===== config.mk =====
export PLATFORM = ihp-sg13g2
export DESIGN_NAME = virtio_available_ring_reader_flat
export DESIGN_NICKNAME = d
export VERILOG_FILES = /design/src/rtl/virtio_available_ring_reader_if.sv /design/src/rtl/virtio_available_ring_reader.sv /design/src/flat_wrapper.sv
export SDC_FILE = /design/constraint.sdc
export NUM_CORES = 1
export LEC_CHECK = 0
export BUFFER_PORTS_ARGS = -buffer_cell sg13g2_buf_2
export CORE_ASPECT_RATIO = 2
export CORE_UTILIZATION = 66
export DETAILED_ROUTE_END_ITERATION = 8
export GPL_TIMING_DRIVEN = 0
export HOLD_SLACK_MARGIN = 0.15
export PLACE_DENSITY_LB_ADDON = 0.25
export SLEW_MARGIN = 20
export SYNTH_ARGS = -nofsm -noshare
export SYNTH_HDL_FRONTEND = slang
export SYNTH_SLANG_ARGS = --single-unit

===== constraint.sdc =====
create_clock -name aclk -period 11.4 [get_ports aclk]
set_clock_uncertainty 0.15 [all_clocks]
set_input_delay 1.71 -clock aclk [delete_from_list [all_inputs] [get_ports aclk]]
set_output_delay 1.71 -clock aclk [all_outputs]
set_load 0.02 [all_outputs]

===== src/rtl/virtio_available_ring_reader_if.sv =====
// virtio_available_ring_reader_if
//
// Bundles every non-clock signal of virtio_available_ring_reader.
//   slave  : the reader itself (consumes requests/config/read data,
//            produces memory reads, idx/event updates and the id stream).
//   master : the surrounding logic (handler, memory agent, descriptor stage).
//
// Groups:
//   configure_*         ring base address (bytes) and queue size
//   req_*               handler request: type, free-running offset, length
//   rd_*                16-bit-word memory read burst request
//   rdata_*             memory read data, one 16-bit word per beat
//   resp_*              avail idx update back to the handler
//   event_*             used_event value pulse
//   id_*                descriptor head id stream (with burst-last flag)
//   error               sticky id-range error
interface virtio_available_ring_reader_if;
  logic        configure_valid;
  logic [63:0] configure_base;
  logic [15:0] configure_size;

  logic        req_valid;
  logic        req_ready;
  logic [1:0]  req_type;
  logic [15:0] req_offset;
  logic [15:0] req_length;

  logic        rd_valid;
  logic        rd_ready;
  logic [63:0] rd_addr;
  logic [15:0] rd_words;

  logic        rdata_valid;
  logic [15:0] rdata;
  logic        rdata_ready;

  logic        resp_valid;
  logic [15:0] resp_offset;

  logic        event_valid;
  logic [15:0] event_idx;

  logic        id_valid;
  logic        id_ready;
  logic [15:0] id;
  logic        id_last;

  logic        error;

  modport slave (
    input  configure_valid, configure_base, configure_size,
    input  req_valid, req_type, req_offset, req_length,
    output req_ready,
    output rd_valid, rd_addr, rd_words,
    input  rd_ready,
    input  rdata_valid, rdata,
    output rdata_ready,
    output resp_valid, resp_offset,
    output event_valid, event_idx,
    output id_valid, id, id_last,
    input  id_ready,
    output error
  );

  modport master (
    output configure_valid, configure_base, configure_size,
    output req_valid, req_type, req_offset, req_length,
    input  req_ready,
    input  rd_valid, rd_addr, rd_words,
    output rd_ready,
    output rdata_valid, rdata,
    input  rdata_ready,
    input  resp_valid, resp_offset,
    input  event_valid, event_idx,
    input  id_valid, id, id_last,
    output id_ready,
    input  error
  );
endinterface


===== src/rtl/virtio_available_ring_reader.sv =====
// virtio_available_ring_reader
//
// Turns available-ring handler requests (read avail idx, read used_event,
// read N ring entries) into 16-bit-word memory read bursts against the
// configured available ring. The avail idx goes back to the handler as a
// write-pointer update, used_event is emitted as a pulse, and ring entries
// (descriptor head ids) are queued in an internal FIFO for the
// descriptor-chain stage.
//
// Ports:
//   aclk    clock
//   areset  synchronous active-high reset
//   bus     virtio_available_ring_reader_if.slave (config, request, memory
//           read, read data, idx response, event, id stream, error)
//
// Parameters:
//   MAX_BURST_TRANSACTIONS  largest READ_IDS length the handler issues
//   FIFO_DEPTH              id FIFO depth, power of 2, >= MAX_BURST_TRANSACTIONS
//
// Optional feature macro: VIRTIO_AVAILABLE_RING_READER_ID_CHECK_EN
//   defined   : ids >= queue size are dropped (reservation released) and
//               the sticky error output is raised
//   undefined : ids pass unchecked, error tied to 0
module virtio_available_ring_reader #(
  parameter int MAX_BURST_TRANSACTIONS = 16,
  parameter int FIFO_DEPTH             = 32
) (
  input logic                           aclk,
  input logic                           areset,
  virtio_available_ring_reader_if.slave bus
);

  localparam int PTR_W = (FIFO_DEPTH > 1) ? $clog2(FIFO_DEPTH) : 1;
  localparam int CNT_W = $clog2(FIFO_DEPTH) + 1;

  localparam logic [1:0] TYPE_IDX   = 2'd0;
  localparam logic [1:0] TYPE_EVENT = 2'd1;
  localparam logic [1:0] TYPE_IDS   = 2'd2;

  localparam logic [1:0] S_IDLE         = 2'd0;
  localparam logic [1:0] S_ISSUE_FIRST  = 2'd1;
  localparam logic [1:0] S_ISSUE_SECOND = 2'd2;
  localparam logic [1:0] S_WAIT_DATA    = 2'd3;

  if (MAX_BURST_TRANSACTIONS < 1 || MAX_BURST_TRANSACTIONS > FIFO_DEPTH ||
      (FIFO_DEPTH & (FIFO_DEPTH - 1)) != 0) begin : g_bad_params
    $error("virtio_available_ring_reader: illegal MAX_BURST_TRANSACTIONS/FIFO_DEPTH");
  end

  function automatic logic [PTR_W-1:0] ptr_next(input logic [PTR_W-1:0] p);
    return (p == PTR_W'(FIFO_DEPTH - 1)) ? '0 : p + PTR_W'(1);
  endfunction

  // Ring configuration; only sampled when a request is accepted.
  logic [63:0] cfg_base;
  logic [15:0] cfg_size;

  logic [1:0]  state;
  logic [1:0]  cur_type;
  logic        split_pending;
  logic [63:0] second_addr;
  logic [15:0] second_words;
  logic [15:0] beats_left;
  logic [63:0] rd_addr_r;
  logic [15:0] rd_words_r;

  logic        resp_vld_p1;
  logic [15:0] resp_data_p1;
  logic        event_vld_p1;
  logic [15:0] event_data_p1;

  logic [16:0]      fifo_mem [FIFO_DEPTH];
  logic [PTR_W-1:0] wptr;
  logic [PTR_W-1:0] rptr;
  logic [CNT_W-1:0] count;
  logic [CNT_W-1:0] reserved;

  // Request decode and burst address math.
  logic [16:0] free_slots;
  logic        req_ready_c;
  logic        accept;
  logic [15:0] idx0;
  logic [16:0] idx_end;
  logic        do_split;
  logic [15:0] first_words;
  logic [63:0] ring_base;
  logic [63:0] ids_addr;
  logic [63:0] event_addr;
  logic [CNT_W-1:0] resv_add;

  assign free_slots  = 17'(FIFO_DEPTH) - 17'(count) - 17'(reserved);
  assign req_ready_c = !areset && (state == S_IDLE) &&
                       (bus.req_type != TYPE_IDS || {1'b0, bus.req_length} <= free_slots);
  assign accept      = bus.req_valid && req_ready_c;

  assign idx0        = bus.req_offset & (cfg_size - 16'd1);
  assign idx_end     = {1'b0, idx0} + {1'b0, bus.req_length};
  assign do_split    = idx_end > {1'b0, cfg_size};
  assign first_words = do_split ? (cfg_size - idx0) : bus.req_length;
  assign ring_base   = cfg_base + 64'd4;
  assign ids_addr    = ring_base + {47'd0, idx0, 1'b0};
  assign event_addr  = ring_base + {47'd0, cfg_size, 1'b0};
  // Accepted lengths never exceed free_slots <= FIFO_DEPTH, so this fits.
  assign resv_add    = (accept && bus.req_type == TYPE_IDS) ? CNT_W'(bus.req_length) : '0;

  // Read data beats. Beats of the first burst may land while the second
  // burst is still being issued, so any non-IDLE state counts them.
  logic beat;
  logic final_beat;
  logic ids_beat;
  logic id_bad;
  logic fifo_wr;
  logic fifo_rd;
  logic id_vld;

  assign beat       = bus.rdata_valid && (state != S_IDLE);
  assign final_beat = beat && (beats_left == 16'd1);
  assign ids_beat   = beat && (cur_type == TYPE_IDS);
  assign fifo_wr    = ids_beat && !id_bad;
  assign id_vld     = (count != '0);
  assign fifo_rd    = id_vld && bus.id_ready;

  always_ff @(posedge aclk) begin
    if (bus.configure_valid) begin
      cfg_base <= bus.configure_base;
      cfg_size <= bus.configure_size;
    end
  end

  // ---- request acceptance / burst issue / beat counting ----
  always_ff @(posedge aclk) begin
    if (areset) begin
      state         <= S_IDLE;
      split_pending <= 1'b0;
      rd_addr_r     <= '0;
      rd_words_r    <= '0;
    end else begin
      case (state)
        S_IDLE: begin
          if (accept) begin
            cur_type <= bus.req_type;
            case (bus.req_type)
              TYPE_IDX: begin
                rd_addr_r     <= cfg_base + 64'd2;
                rd_words_r    <= 16'd1;
                beats_left    <= 16'd1;
                split_pending <= 1'b0;
                state         <= S_ISSUE_FIRST;
              end
              TYPE_EVENT: begin
                rd_addr_r     <= event_addr;
                rd_words_r    <= 16'd1;
                beats_left    <= 16'd1;
                split_pending <= 1'b0;
                state         <= S_ISSUE_FIRST;
              end
              TYPE_IDS: begin
                // Zero-length reads touch no memory.
                if (bus.req_length != 16'd0) begin
                  rd_addr_r     <= ids_addr;
                  rd_words_r    <= first_words;
                  second_addr   <= ring_base;
                  second_words  <= bus.req_length - first_words;
                  split_pending <= do_split;
                  beats_left    <= bus.req_length;
                  state         <= S_ISSUE_FIRST;
                end
              end
              default: ;
            endcase
          end
        end
        S_ISSUE_FIRST: begin
          if (bus.rd_ready) begin
            if (split_pending) begin
              rd_addr_r  <= second_addr;
              rd_words_r <= second_words;
              state      <= S_ISSUE_SECOND;
            end else begin
              state <= S_WAIT_DATA;
            end
          end
        end
        S_ISSUE_SECOND: begin
          if (bus.rd_ready) state <= S_WAIT_DATA;
        end
        default: ;
      endcase

      if (beat) begin
        beats_left <= beats_left - 16'd1;
        if (final_beat) state <= S_IDLE;
      end
    end
  end

  // ---- beat -> idx / used_event outputs (registered pulse) ----
  always_ff @(posedge aclk) begin
    if (areset) begin
      resp_vld_p1   <= 1'b0;
      resp_data_p1  <= '0;
      event_vld_p1  <= 1'b0;
      event_data_p1 <= '0;
    end else begin
      resp_vld_p1  <= beat && (cur_type == TYPE_IDX);
      event_vld_p1 <= beat && (cur_type == TYPE_EVENT);
      if (beat && cur_type == TYPE_IDX)   resp_data_p1  <= bus.rdata;
      if (beat && cur_type == TYPE_EVENT) event_data_p1 <= bus.rdata;
    end
  end

  // ---- id FIFO ----
  always_ff @(posedge aclk) begin
    if (fifo_wr) fifo_mem[wptr] <= {final_beat, bus.rdata};
  end

  // Every ids beat releases one reservation, whether it is stored or dropped.
  always_ff @(posedge aclk) begin
    if (areset) begin
      wptr     <= '0;
      rptr     <= '0;
      count    <= '0;
      reserved <= '0;
    end else begin
      if (fifo_wr) wptr <= ptr_next(wptr);
      if (fifo_rd) rptr <= ptr_next(rptr);
      case ({fifo_wr, fifo_rd})
        2'b10:   count <= count + CNT_W'(1);
        2'b01:   count <= count - CNT_W'(1);
        default: ;
      endcase
      reserved <= reserved + resv_add - CNT_W'(ids_beat);
    end
  end

`ifdef VIRTIO_AVAILABLE_RING_READER_ID_CHECK_EN
  logic [15:0] cur_size;
  logic        error_r;

  assign id_bad = bus.rdata >= cur_size;

  always_ff @(posedge aclk) begin
    if (accept) cur_size <= cfg_size;
  end

  always_ff @(posedge aclk) begin
    if (areset)                 error_r <= 1'b0;
    else if (ids_beat && id_bad) error_r <= 1'b1;
  end

  assign bus.error = error_r;
`else
  assign id_bad    = 1'b0;
  assign bus.error = 1'b0;
`endif

  assign bus.req_ready   = req_ready_c;
  assign bus.rd_valid    = (state == S_ISSUE_FIRST) || (state == S_ISSUE_SECOND);
  assign bus.rd_addr     = rd_addr_r;
  assign bus.rd_words    = rd_words_r;
  assign bus.rdata_ready = 1'b1;
  assign bus.resp_valid  = resp_vld_p1;
  assign bus.resp_offset = resp_data_p1;
  assign bus.event_valid = event_vld_p1;
  assign bus.event_idx   = event_data_p1;
  assign bus.id_valid    = id_vld;
  assign bus.id          = id_vld ? fifo_mem[rptr][15:0] : 16'd0;
  assign bus.id_last     = id_vld ? fifo_mem[rptr][16] : 1'b0;

endmodule


===== src/flat_wrapper.sv =====
// flat-port wrapper written by rule: the top's interface ports become plain ports
module virtio_available_ring_reader_flat 
#(
  parameter int MAX_BURST_TRANSACTIONS = 16,
  parameter int FIFO_DEPTH             = 32
)
  (aclk, areset, bus_configure_valid, bus_configure_base, bus_configure_size, bus_req_valid, bus_req_type, bus_req_offset, bus_req_length, bus_req_ready, bus_rd_valid, bus_rd_addr, bus_rd_words, bus_rd_ready, bus_rdata_valid, bus_rdata, bus_rdata_ready, bus_resp_valid, bus_resp_offset, bus_event_valid, bus_event_idx, bus_id_valid, bus_id, bus_id_last, bus_id_ready, bus_error);
  virtio_available_ring_reader_if bus_i ();
  input logic aclk;
  input logic areset;
  input wire logic [$bits(bus_i.configure_valid)-1:0] bus_configure_valid;
  input wire logic [$bits(bus_i.configure_base)-1:0] bus_configure_base;
  input wire logic [$bits(bus_i.configure_size)-1:0] bus_configure_size;
  input wire logic [$bits(bus_i.req_valid)-1:0] bus_req_valid;
  input wire logic [$bits(bus_i.req_type)-1:0] bus_req_type;
  input wire logic [$bits(bus_i.req_offset)-1:0] bus_req_offset;
  input wire logic [$bits(bus_i.req_length)-1:0] bus_req_length;
  output wire logic [$bits(bus_i.req_ready)-1:0] bus_req_ready;
  output wire logic [$bits(bus_i.rd_valid)-1:0] bus_rd_valid;
  output wire logic [$bits(bus_i.rd_addr)-1:0] bus_rd_addr;
  output wire logic [$bits(bus_i.rd_words)-1:0] bus_rd_words;
  input wire logic [$bits(bus_i.rd_ready)-1:0] bus_rd_ready;
  input wire logic [$bits(bus_i.rdata_valid)-1:0] bus_rdata_valid;
  input wire logic [$bits(bus_i.rdata)-1:0] bus_rdata;
  output wire logic [$bits(bus_i.rdata_ready)-1:0] bus_rdata_ready;
  output wire logic [$bits(bus_i.resp_valid)-1:0] bus_resp_valid;
  output wire logic [$bits(bus_i.resp_offset)-1:0] bus_resp_offset;
  output wire logic [$bits(bus_i.event_valid)-1:0] bus_event_valid;
  output wire logic [$bits(bus_i.event_idx)-1:0] bus_event_idx;
  output wire logic [$bits(bus_i.id_valid)-1:0] bus_id_valid;
  output wire logic [$bits(bus_i.id)-1:0] bus_id;
  output wire logic [$bits(bus_i.id_last)-1:0] bus_id_last;
  input wire logic [$bits(bus_i.id_ready)-1:0] bus_id_ready;
  output wire logic [$bits(bus_i.error)-1:0] bus_error;
  assign bus_i.configure_valid = bus_configure_valid;
  assign bus_i.configure_base = bus_configure_base;
  assign bus_i.configure_size = bus_configure_size;
  assign bus_i.req_valid = bus_req_valid;
  assign bus_i.req_type = bus_req_type;
  assign bus_i.req_offset = bus_req_offset;
  assign bus_i.req_length = bus_req_length;
  assign bus_req_ready = bus_i.req_ready;
  assign bus_rd_valid = bus_i.rd_valid;
  assign bus_rd_addr = bus_i.rd_addr;
  assign bus_rd_words = bus_i.rd_words;
  assign bus_i.rd_ready = bus_rd_ready;
  assign bus_i.rdata_valid = bus_rdata_valid;
  assign bus_i.rdata = bus_rdata;
  assign bus_rdata_ready = bus_i.rdata_ready;
  assign bus_resp_valid = bus_i.resp_valid;
  assign bus_resp_offset = bus_i.resp_offset;
  assign bus_event_valid = bus_i.event_valid;
  assign bus_event_idx = bus_i.event_idx;
  assign bus_id_valid = bus_i.id_valid;
  assign bus_id = bus_i.id;
  assign bus_id_last = bus_i.id_last;
  assign bus_i.id_ready = bus_id_ready;
  assign bus_error = bus_i.error;
  virtio_available_ring_reader #(.MAX_BURST_TRANSACTIONS(MAX_BURST_TRANSACTIONS), .FIFO_DEPTH(FIFO_DEPTH)) u_core (.aclk(aclk), .areset(areset), .bus(bus_i));
endmodule

Word-level counts from Yosys, hierarchy flattened
Memories as Yosys holds them, arrays and structs flattened. A register that Yosys moved wholly into a read port is not among the register bits.
Index checks and enable logic that the tools add are counted.
{"block": "totals", "regBits": 317, "ram_bits": 544, "input_bits": 137, "out_inout_bits": 136, "wordCells": 131, "n_memories": 1}
{"name": "u_core.fifo_mem", "depth": 32, "word_bits": 17, "read_ports": 1, "rd_clocked_by_memory_dff": 1, "write_ports": 1, "line": "virtio_available_ring_reader.sv:72", "source": "logic [16:0] fifo_mem [FIFO_DEPTH];"}
{"block": "classes", "n_addsub": 17, "magnitude_cmp": 2, "n_eq_ne": 20, "muxes": 39, "bitwise": 2, "n_reduce_logical": 32}
{"operator": "64-bit two-way mux", "n": 4}
{"operator": "64-bit case mux with 3 select lines", "n": 1}
{"operator": "16-bit two-way mux", "n": 10}
{"operator": "64-bit by 17-bit adder with 64-bit output", "n": 2}
{"operator": "64-bit case mux with 2 select lines", "n": 1}
{"operator": "16-bit case mux with 2 select lines", "n": 3}
{"operator": "64-bit by 2-bit adder with 64-bit output, second input constant", "n": 1}
{"operator": "64-bit by 3-bit adder with 64-bit output, second input constant", "n": 1}
{"operator": "16-bit by 1-bit subtractor with 16-bit output, second input constant", "n": 2}
{"operator": "16-bit subtractor", "n": 2}
{"operator": "5-bit two-way mux", "n": 4}
{"operator": "16-bit by 16-bit adder with 17-bit output", "n": 1}
{"operator": "17-bit by 16-bit greater-than comparator with 1-bit output", "n": 1}
{"operator": "16-bit by 17-bit <= comparator with 1-bit output", "n": 1}
{"operator": "17-bit by 6-bit subtractor with 17-bit output", "n": 1}
{"operator": "16-bit bitwise AND", "n": 1}
{"operator": "16-bit by 1-bit == test with 1-bit output, second input constant", "n": 1}
{"operator": "16-bit nonzero test", "n": 1}
{"operator": "2-bit two-way mux", "n": 6}
{"operator": "6-bit case mux with 2 select lines", "n": 1}
{"operator": "6-bit AND reduction", "n": 2}
{"operator": "2-bit nonzero test", "n": 6}
{"operator": "5-bit by 1-bit adder with 5-bit output, second input constant", "n": 2}
{"operator": "5-bit == test, second input constant", "n": 2}
{"operator": "28 further kinds", "n": 55}

Longest topological paths before layout
Gate-level depths: netlist (run 1).
{"block": "logic_depth", "depth_word": 10, "depth_mapped": 28, "ltp_nobuf": 17}

Worst setup path before layout (run 1)
OpenSTA, ideal clock, no wires.
{"block": "synth_path", "path_type": "input -> output", "from": "input port bus_req_length[0]", "to": "output port bus_req_ready", "arrival_time_ns": 2.977, "required_time_ns": 9.540, "setup_slack_ns": 6.563, "cell_stages": 14, "n_path_buf": 2, "cell_sequence": "buf_2 buf_1 nor2_1 nor3_1 a221oi_1 o21ai_1 nand2_1 o21ai_1 o21ai_1 a21o_1 a21oi_1 o21ai_1 o21ai_1 inv_1"}
{"block": "synth_between", "elab_chain_len": 3}
{"item": "start, declared", "line": "flat_wrapper.sv:17", "source": "input wire logic [$bits(bus_i.req_length)-1:0] bus_req_length;"}
{"item": "16-bit by 17-bit <= comparator with 1-bit output", "line": "virtio_available_ring_reader.sv:93", "source": "(bus.req_type != TYPE_IDS || {1'b0, bus.req_length} <= free_slots);"}
{"item": "1-bit logical OR", "line": "virtio_available_ring_reader.sv:93"}
{"item": "1-bit logical AND", "line": "virtio_available_ring_reader.sv:92", "source": "assign req_ready_c = !areset && (state == S_IDLE) &&"}
{"item": "end, declared", "line": "flat_wrapper.sv:18", "source": "output wire logic [$bits(bus_i.req_ready)-1:0] bus_req_ready;"}
Every way passes these cells.

Worst setup path in the final report (run 1)
{"block": "layout_path", "from": "input port bus_req_type[1]", "to": "register u_core.rd_addr_r[32] (netlist: u_core.bus.rd_addr[32])"}
{"block": "layout_between", "elab_chain_len": 6, "word_cells_on_any_way": 14, "cone_classes": "6 x eq/ne; 3 x mux; 5 x reduce/logical"}
{"item": "start, declared", "line": "flat_wrapper.sv:15", "source": "input wire logic [$bits(bus_i.req_type)-1:0] bus_req_type;"}
{"item": "2-bit inequality test", "line": "virtio_available_ring_reader.sv:93"}
{"item": "1-bit logical OR", "line": "virtio_available_ring_reader.sv:93"}
{"item": "1-bit logical AND", "line": "virtio_available_ring_reader.sv:92"}
{"item": "1-bit logical AND", "line": "virtio_available_ring_reader.sv:94", "source": "assign accept = bus.req_valid && req_ready_c;"}
{"item": "2-bit by 1-bit inequality test with 1-bit output (no line)"}
{"item": "6-bit AND reduction (no line)"}
{"item": "end signal, assigned", "line": "virtio_available_ring_reader.sv:144", "source": "rd_addr_r <= cfg_base + 64'd2;"}
{"item": "end signal, assigned", "line": "virtio_available_ring_reader.sv:151", "source": "rd_addr_r <= event_addr;"}
{"item": "end signal, assigned", "line": "virtio_available_ring_reader.sv:160", "source": "rd_addr_r <= ids_addr;"}
{"item": "end, declared", "line": "virtio_available_ring_reader.sv:64", "source": "logic [63:0] rd_addr_r;"}
Parallel ways exist; a longest one is shown, timed or not. The select of a mux whose other input is x is not followed.
A chain may end at the register's enable or synchronous reset.

==> results.cfg, run 1 <==
[run_status]
outcome = finished, violations left
failed_checks = fanout limit

[timing]
timing.final.ws_setup_ps = 5450
min_period_ps = 5950
holdWs_ps = 147
slew_headroom_pct = 73.4
fin_tns_setup_ps = 0
fmax_mhz = 168
drv_fanout = 1
hold_violations = 0
setup_viol = 0
fin_crit_sh_pct = 52.2
worst_pin_slew_ps = 667
maxSlewViolCount = 0
rsz0062_at_grt = no

[drt]
drc = 0
wirelength_metal2_um = 122000
drt_iter0_drc = 4909
vias = 44700
top_layer = Metal5
wl_metal4_um = 47000
wl_per_cell_um = 38.5
drt_wl_total_um = 247000
route.metal3.wl_um = 78100
final_antenna_net_count = 0
viasPerCell = 6.97
drt_first_pass_iters = 5

[synth]
yosys.area.top_type_share_pct = 47.7
ys_top_cells_by_area = dfrbpq_1 (48%), mux2_1 (12%), mux4_1 (7.2%)
yosysWarnings = 1
postSynthCellCount = 4812
yosys-top-cells-count = dfrbpq_1 (866), mux2_1 (608), buf_1 (506)
synth_seq_cells = 866
synthFlopType = dfrbpq_1
synth_top_cell_by_area = dfrbpq_1
syn-mean-instance-area_um2 = 18.5
ys_types = 39
seq_area_frac_synth_pct = 47.7
synth_area_mm2 = 0.0890
yosysMostFrequentCell = dfrbpq_1

[worst_setup_path]
worstRegToRegCells = 29
critPathRequiredTime_ps = 11470
cp_data_arrival_time_ps = 6020
cp.buffers_inverters = 13
reg2reg_from = u_core.cfg_size[1]
endpoint_kind = flop
path_class = in2reg
slowest_delay_ps = 300
path_max_fanout = 8
crit_path_frequent_cell = buf_4
cp.depth = 30
critPathTopFamily = buffers and inverters
endpoint = u_core.bus.rd_addr[32]
cp-start-kind = input pin
r2r_slack_ps = 6360
reg2reg_to = u_core.bus.rd_words[4]
cpMaxStageDelayCell = nand4_1
crit_start = bus_req_type[1]

[final_layout]
post_route_cells_drive_above_1_share_pct = 7.60
area_delta_synth_final_pct = 19.7
diodes = 0
fillers = 5082
nNetsFinal = 6557
stdcell_count = 6422

[die]
ios = 273
die_height_um = 554
start_util_pct = 66.3
dieArea_mm2 = 0.163
core-area_mm2 = 0.134
tap_cells = 0
die_w_um = 295
rows = 137

[clock_tree]
clk_pin_slew_worst_paths_ps = 30
clock-sinks = 866
root_buffer = buf_16
cts_max_path_buffers = 3
cts-resized-gates = 0
numCtsBuffers = 126
htreeDepth = 4
cts_tree = done
clkLatencyLatePin_ps = 370

[place]
dp_worst_setup_slack_ps = 5240
dp_hpwl_um = 195000
gp_congestion = 0.570
dp.cells = 6235
port_buffers = 225

[hold_path]
hp-class = reg2reg
min_from = u_core.bus.resp_offset[5]

[global_routing]
grt_pass1_wl_um = 348000
grt_pass1_vias = 40600
antenna_found_initial = 1
grt.total_usage_pct = 19.3
grt_max_degree = 17
grt_overflow = 0

[pwr]
ir_worst_vdd_v = 0.00229
p_leak_nw = 2480
power_density_mw_per_mm2 = 81.3

[run]
maxCapViolCount = 0
cells by family (layout without fill, tap and decap cells):
kind of cell              Yosys count  count (layout)  share of synthesized area [%]
and+or+nand+nor                  1382            1382                           13.3
AOI/OAI and AO/OA                 815             815                           9.08
DFF                               866             866                           47.7
other                               2             868                         0.0163
xor gates and xnor gates          237             237                           3.87
buffers and inverters             733            1477                           6.40
muxes                             777             777                           19.6
metrics by stage:
step	power [W]	cell area (um2)	utilization [%]
2_1_floorplan	0.00551	95300	-
3_3_place_gp	0.00589	97300	72.5
3_5_place_dp	0.00599	99700	74.3
4_1_cts	0.00860	107000	79.4
5_1_grt	0.00886	107000	79.4
6_report	0.00866	107000	79.4
tightest hold or removal path, delay by kind of cell, from the launching register on:
kind / cells / cell delay (ps)
DFF: 1 / 170
and+or+nand+nor: 1 / 30
AOI/OAI and AO/OA: 1 / 50
state kept, by name (all words and copies together) (netlist names), 5 cells and up, named ones only:
name	flops
u_core.cfg_base	64
u_core.cfg_size	16
u_core.reserved	6
u_core.second_words	16
u_core.bus.rd_words	16
u_core.bus.event_idx	16
u_core.second_addr	64
u_core.beats_left	16
u_core.bus.resp_offset	16
u_core.wptr	5
u_core.fifo_mem	544
u_core.rptr	5
u_core.bus.rd_addr	64
u_core.count	6
area by class of cell:
type                    count  area [um2]  share of cell area (%)
tie cells                 868        6300                    5.91
multi-input cells        3211       40900                    38.3
clock buffers             130        5900                    5.53
inverters                 114         624                   0.586
flip-flops and latches    866       42400                    39.8
repair buffers            614        5380                    5.05
plain buffers             619        5070                    4.76
per-layer routing:
| metal | global-route usage (%) | up-vias |
|---|---|---|
| Metal2 | 51.3 | 20900 |
| Metal3 | 21.4 | 3749 |
| Metal4 | 8.21 | 88 |
| Metal1 | - | 20000 |
| Metal5 | 0.0468 | - |
layout by cell type (no fill, tap or decap), types with 3 or more instances in the layout:
cell type      instances
a21oi_1              242
dfrbpq_1             866
buf_2                293
buf_4                 31
buf_8                 14
nand2b_1              46
or3_1                 13
nand3b_1              15
or4_1                 13
nor3_1               111
and2_1                61
inv_1                112
buf_16               130
a22oi_1               61
buf_1                838
and4_1                19
mux2_1               608
nand2_1              447
a21o_1                54
xor2_1                58
a21oi_2                3
nand3_1               98
mux4_1               169
nor2b_1               57
nor4_2                 9
a221oi_1              67
nor2_1               319
nor4_1                42
nor3_2                 3
dlygate4sd3_1         57
or2_1                 33
nand4_1               64
and3_1                29
o21ai_1              388
xnor2_1              179
tiehi                867
repair_timing:
item	CTS	global route
endpoints found under the hold margin	57	0
hold buffers	57	0
setup buffers	0	0
power by group:
part | internal [W] | switching (W) | total (W)
clock | 0.00165 | 0.000918 | 0.00257
sequential | 0.00444 | 0.0000839 | 0.00453
combinational | 0.000668 | 0.000890 | 0.00156
total | 0.00677 | 0.00189 | 0.00866
worst min path at each step:
stage                                           end  slack (ps)  cells after the start
after detailed placement     u_core.second_addr[16]         130                      2
after floorplan              u_core.second_addr[27]         110                      2
after global placement       u_core.second_addr[11]         120                      2
final                     u_core.bus.resp_offset[5]         150                      2
after CTS                 u_core.bus.resp_offset[5]         150                      2
after global routing         u_core.second_addr[38]         160                      2
Note: power is estimated with default switching activity, not from simulation.
==> inputs of run 2 (changes only) <==
--- a/config.mk
+++ b/config.mk
@@ -5,9 +5,10 @@
 export SDC_FILE = /design/constraint.sdc
 export NUM_CORES = 1
 export LEC_CHECK = 0
+export ABC_AREA = 1
 export BUFFER_PORTS_ARGS = -buffer_cell sg13g2_buf_2
 export CORE_ASPECT_RATIO = 2
-export CORE_UTILIZATION = 66
+export CORE_UTILIZATION = 61
 export DETAILED_ROUTE_END_ITERATION = 8
 export GPL_TIMING_DRIVEN = 0
 export HOLD_SLACK_MARGIN = 0.15
==> constraint.sdc (replaced) <==
create_clock -name aclk -period 5.9 [get_ports aclk]
set_clock_uncertainty 0.15 [all_clocks]
set_input_delay 0.885 -clock aclk [delete_from_list [all_inputs] [get_ports aclk]]
set_output_delay 0.885 -clock aclk [all_outputs]
set_load 0.02 [all_outputs]
==> results.cfg, run 2 <==
[drt]
drt_first_pass_iters = 9
drc = 27
drt_wl_total_um = 316000
viasPerCell = 6.92
drt_iter0_drc = 7858
vias = 56200
wirelength_metal2_um = 127000
top_layer = Metal5
route.metal3.wl_um = 94800
final_antenna_net_count = 0
wl_per_cell_um = 39.0
wl_metal4_um = 91500

[pwr]
comb_power_share_pct = 20.5
seq_power_share_pct = 51.1
pwr-share-clk_pct = 28.5
sw_frac_of_total_pct = 25.8
ir_worst_vdd_v = 0.00515
p_int_w = 0.0130
switchingPower_w = 0.00453
power_density_mw_per_mm2 = 162
power_w = 0.0176
p_leak_nw = 2720

[die]
start_util_pct = 61.6
core-area_mm2 = 0.141
ios = 273
rows = 140
dieArea_mm2 = 0.172
tap_cells = 0
die_w_um = 302
die_height_um = 569

[place]
dp_hpwl_um = 254000
port_buffers = 238
dp_worst_setup_slack_ps = -184
gp_congestion = 0.723

[synth]
ys_types = 36
synthXorXnorAreaFrac_pct = 2.37
syn-mean-instance-area_um2 = 14.0
yosys-top-cells-count = nand2_1 (1142), o21ai_1 (1021), dfrbpq_1 (866)
synthFlopType = dfrbpq_1
synth_comb_area_leader = simple AND/OR/NAND/NOR gates
synth-compound-area-share_pct = 17.0
synth_top_cell_by_area = dfrbpq_1
yosys.area.top_type_share_pct = 48.8
postSynthCellCount = 6226
ys_top_cells_by_area = dfrbpq_1 (49%), o21ai_1 (11%), nand2_1 (9.5%)
yosysMostFrequentCell = nand2_1
synth_simple_gate_area_share_pct = 23.4
synth_mux_area_share_pct = 0.167
synth_area_mm2 = 0.0869
seq_area_frac_synth_pct = 48.8
yosysWarnings = 1
synth_seq_cells = 866

[hold_path]
hp-class = reg2reg

[clock_tree]
cts_max_path_buffers = 3
htreeDepth = 4
clock-sinks = 866
cts_tree = done
clk_pin_slew_worst_paths_ps = 20
root_buffer = buf_16
clkLatencyLatePin_ps = 410
numCtsBuffers = 126

[global_routing]
grt_pass1_vias = 49200
antenna_found_initial = 2
grt.total_usage_pct = 23.3
grt_pass1_wl_um = 432000
grt_overflow = 0
grt_max_degree = 17

[worst_setup_path]
path_class = in2reg
endpoint_kind = flop
cp_data_arrival_time_ps = 5740
path_max_fanout = 8
critPathRequiredTime_ps = 5980
cpMaxStageDelayCell = nand2b_2
cp-start-kind = input pin
slowest_delay_ps = 190
crit_path_frequent_cell = nand2_2
r2r_slack_ps = 510

[timing]
drv_fanout = 1
fmax_mhz = 177
fin_tns_setup_ps = 0
maxSlewViolCount = 0
slew_headroom_pct = 77.2
worst_pin_slew_ps = 572
fin_crit_sh_pct = 95.8
hold_violations = 0
min_period_ps = 5650
setup_viol = 0
rsz0062_at_grt = no
timing.final.ws_setup_ps = 247

[final_layout]
final_cell_mix = nand2_1 (1142), o21ai_1 (1021), buf_1 (908), tiehi (867), dfrbpq_1 (866)
nNetsFinal = 8256
area_delta_synth_final_pct = 24.9
layout_commonest_cell = nand2_1
largest_reg_flops = 544
post_route_cells_drive_above_1_share_pct = 5.53
regMostFlops = u_core.fifo_mem
diodes = 0

[run_status]
outcome = finished, violations left
failed_checks = DRC, fanout limit

[run]
maxCapViolCount = 0
==> run 2: layer usage <==
metal,global-route usage [%],up-vias
Metal1,-,24000
Metal2,54.8,25700
Metal3,24.8,5886
Metal5,0.0121,-
Metal4,18.2,681
==> run 2: final timing paths <==
kind,from,endpoint,depth (start not counted)
setup / recovery,bus_req_type[1],u_core.bus.rd_addr[61],45
hold / removal,u_core.fifo_mem[11][3],u_core.fifo_mem[11][3],2
setup reg to reg,u_core.cfg_size[1],u_core.bus.rd_addr[61],49
hold reg to reg,u_core.fifo_mem[11][3],u_core.fifo_mem[11][3],2
==> run 2: logic make-up after synthesis <==
family / Yosys count
xor gates and xnor gates: 142
AOI/OAI and AO/OA: 1607
other: 2
and+or+nand+nor: 2496
muxes: 8
DFF: 866
buffers and inverters: 1105
==> run 2: timing repair <==
action                     CTS  global route
hold endpoints to repair   276             0
setup endpoints to repair    0             8
resized for setup            0             2
setup buffers                0             3
hold buffers               276             0
==> run 2: per-stage QoR <==
step	std cells	cell area (um2)	util (%)	hold slack (ps)
6_report	8121	109000	77.0	143
5_1_grt	8121	109000	77.0	157
4_1_cts	8115	108000	76.9	150
3_5_place_dp	7709	98100	69.6	128
3_3_place_gp	7330	95300	67.6	125
2_1_floorplan	7092	93200	-	107
==> run 2: critical path: cells and delay by family <==
| family | cells | cell delay, ps |
|---|---|---|
| buf+inv | 13 | 1610 |
| compound gates | 2 | 220 |
| simple gates | 30 | 2940 |
==> run 2: final cells by class <==
class / instances / area [um2]
Tie cell: 868 / 6300
Multi-Input combinational cell: 4253 / 37300
Buffer: 548 / 4080
Inverter: 557 / 3050
Clock buffer: 130 / 5900
Sequential cell: 866 / 42400
Timing Repair Buffer: 899 / 9480
Fill cell: 6087 / 32400
==> run 2: power by group through the flow <==
stage               Combinational, W  Sequential, W  Clock, W
global route                 0.00379        0.00900   0.00515
detailed placement           0.00335        0.00903         0
CTS                          0.00342        0.00896   0.00494
floorplan                    0.00192        0.00903         0
global placement             0.00307        0.00901         0
finish                       0.00359        0.00897   0.00500
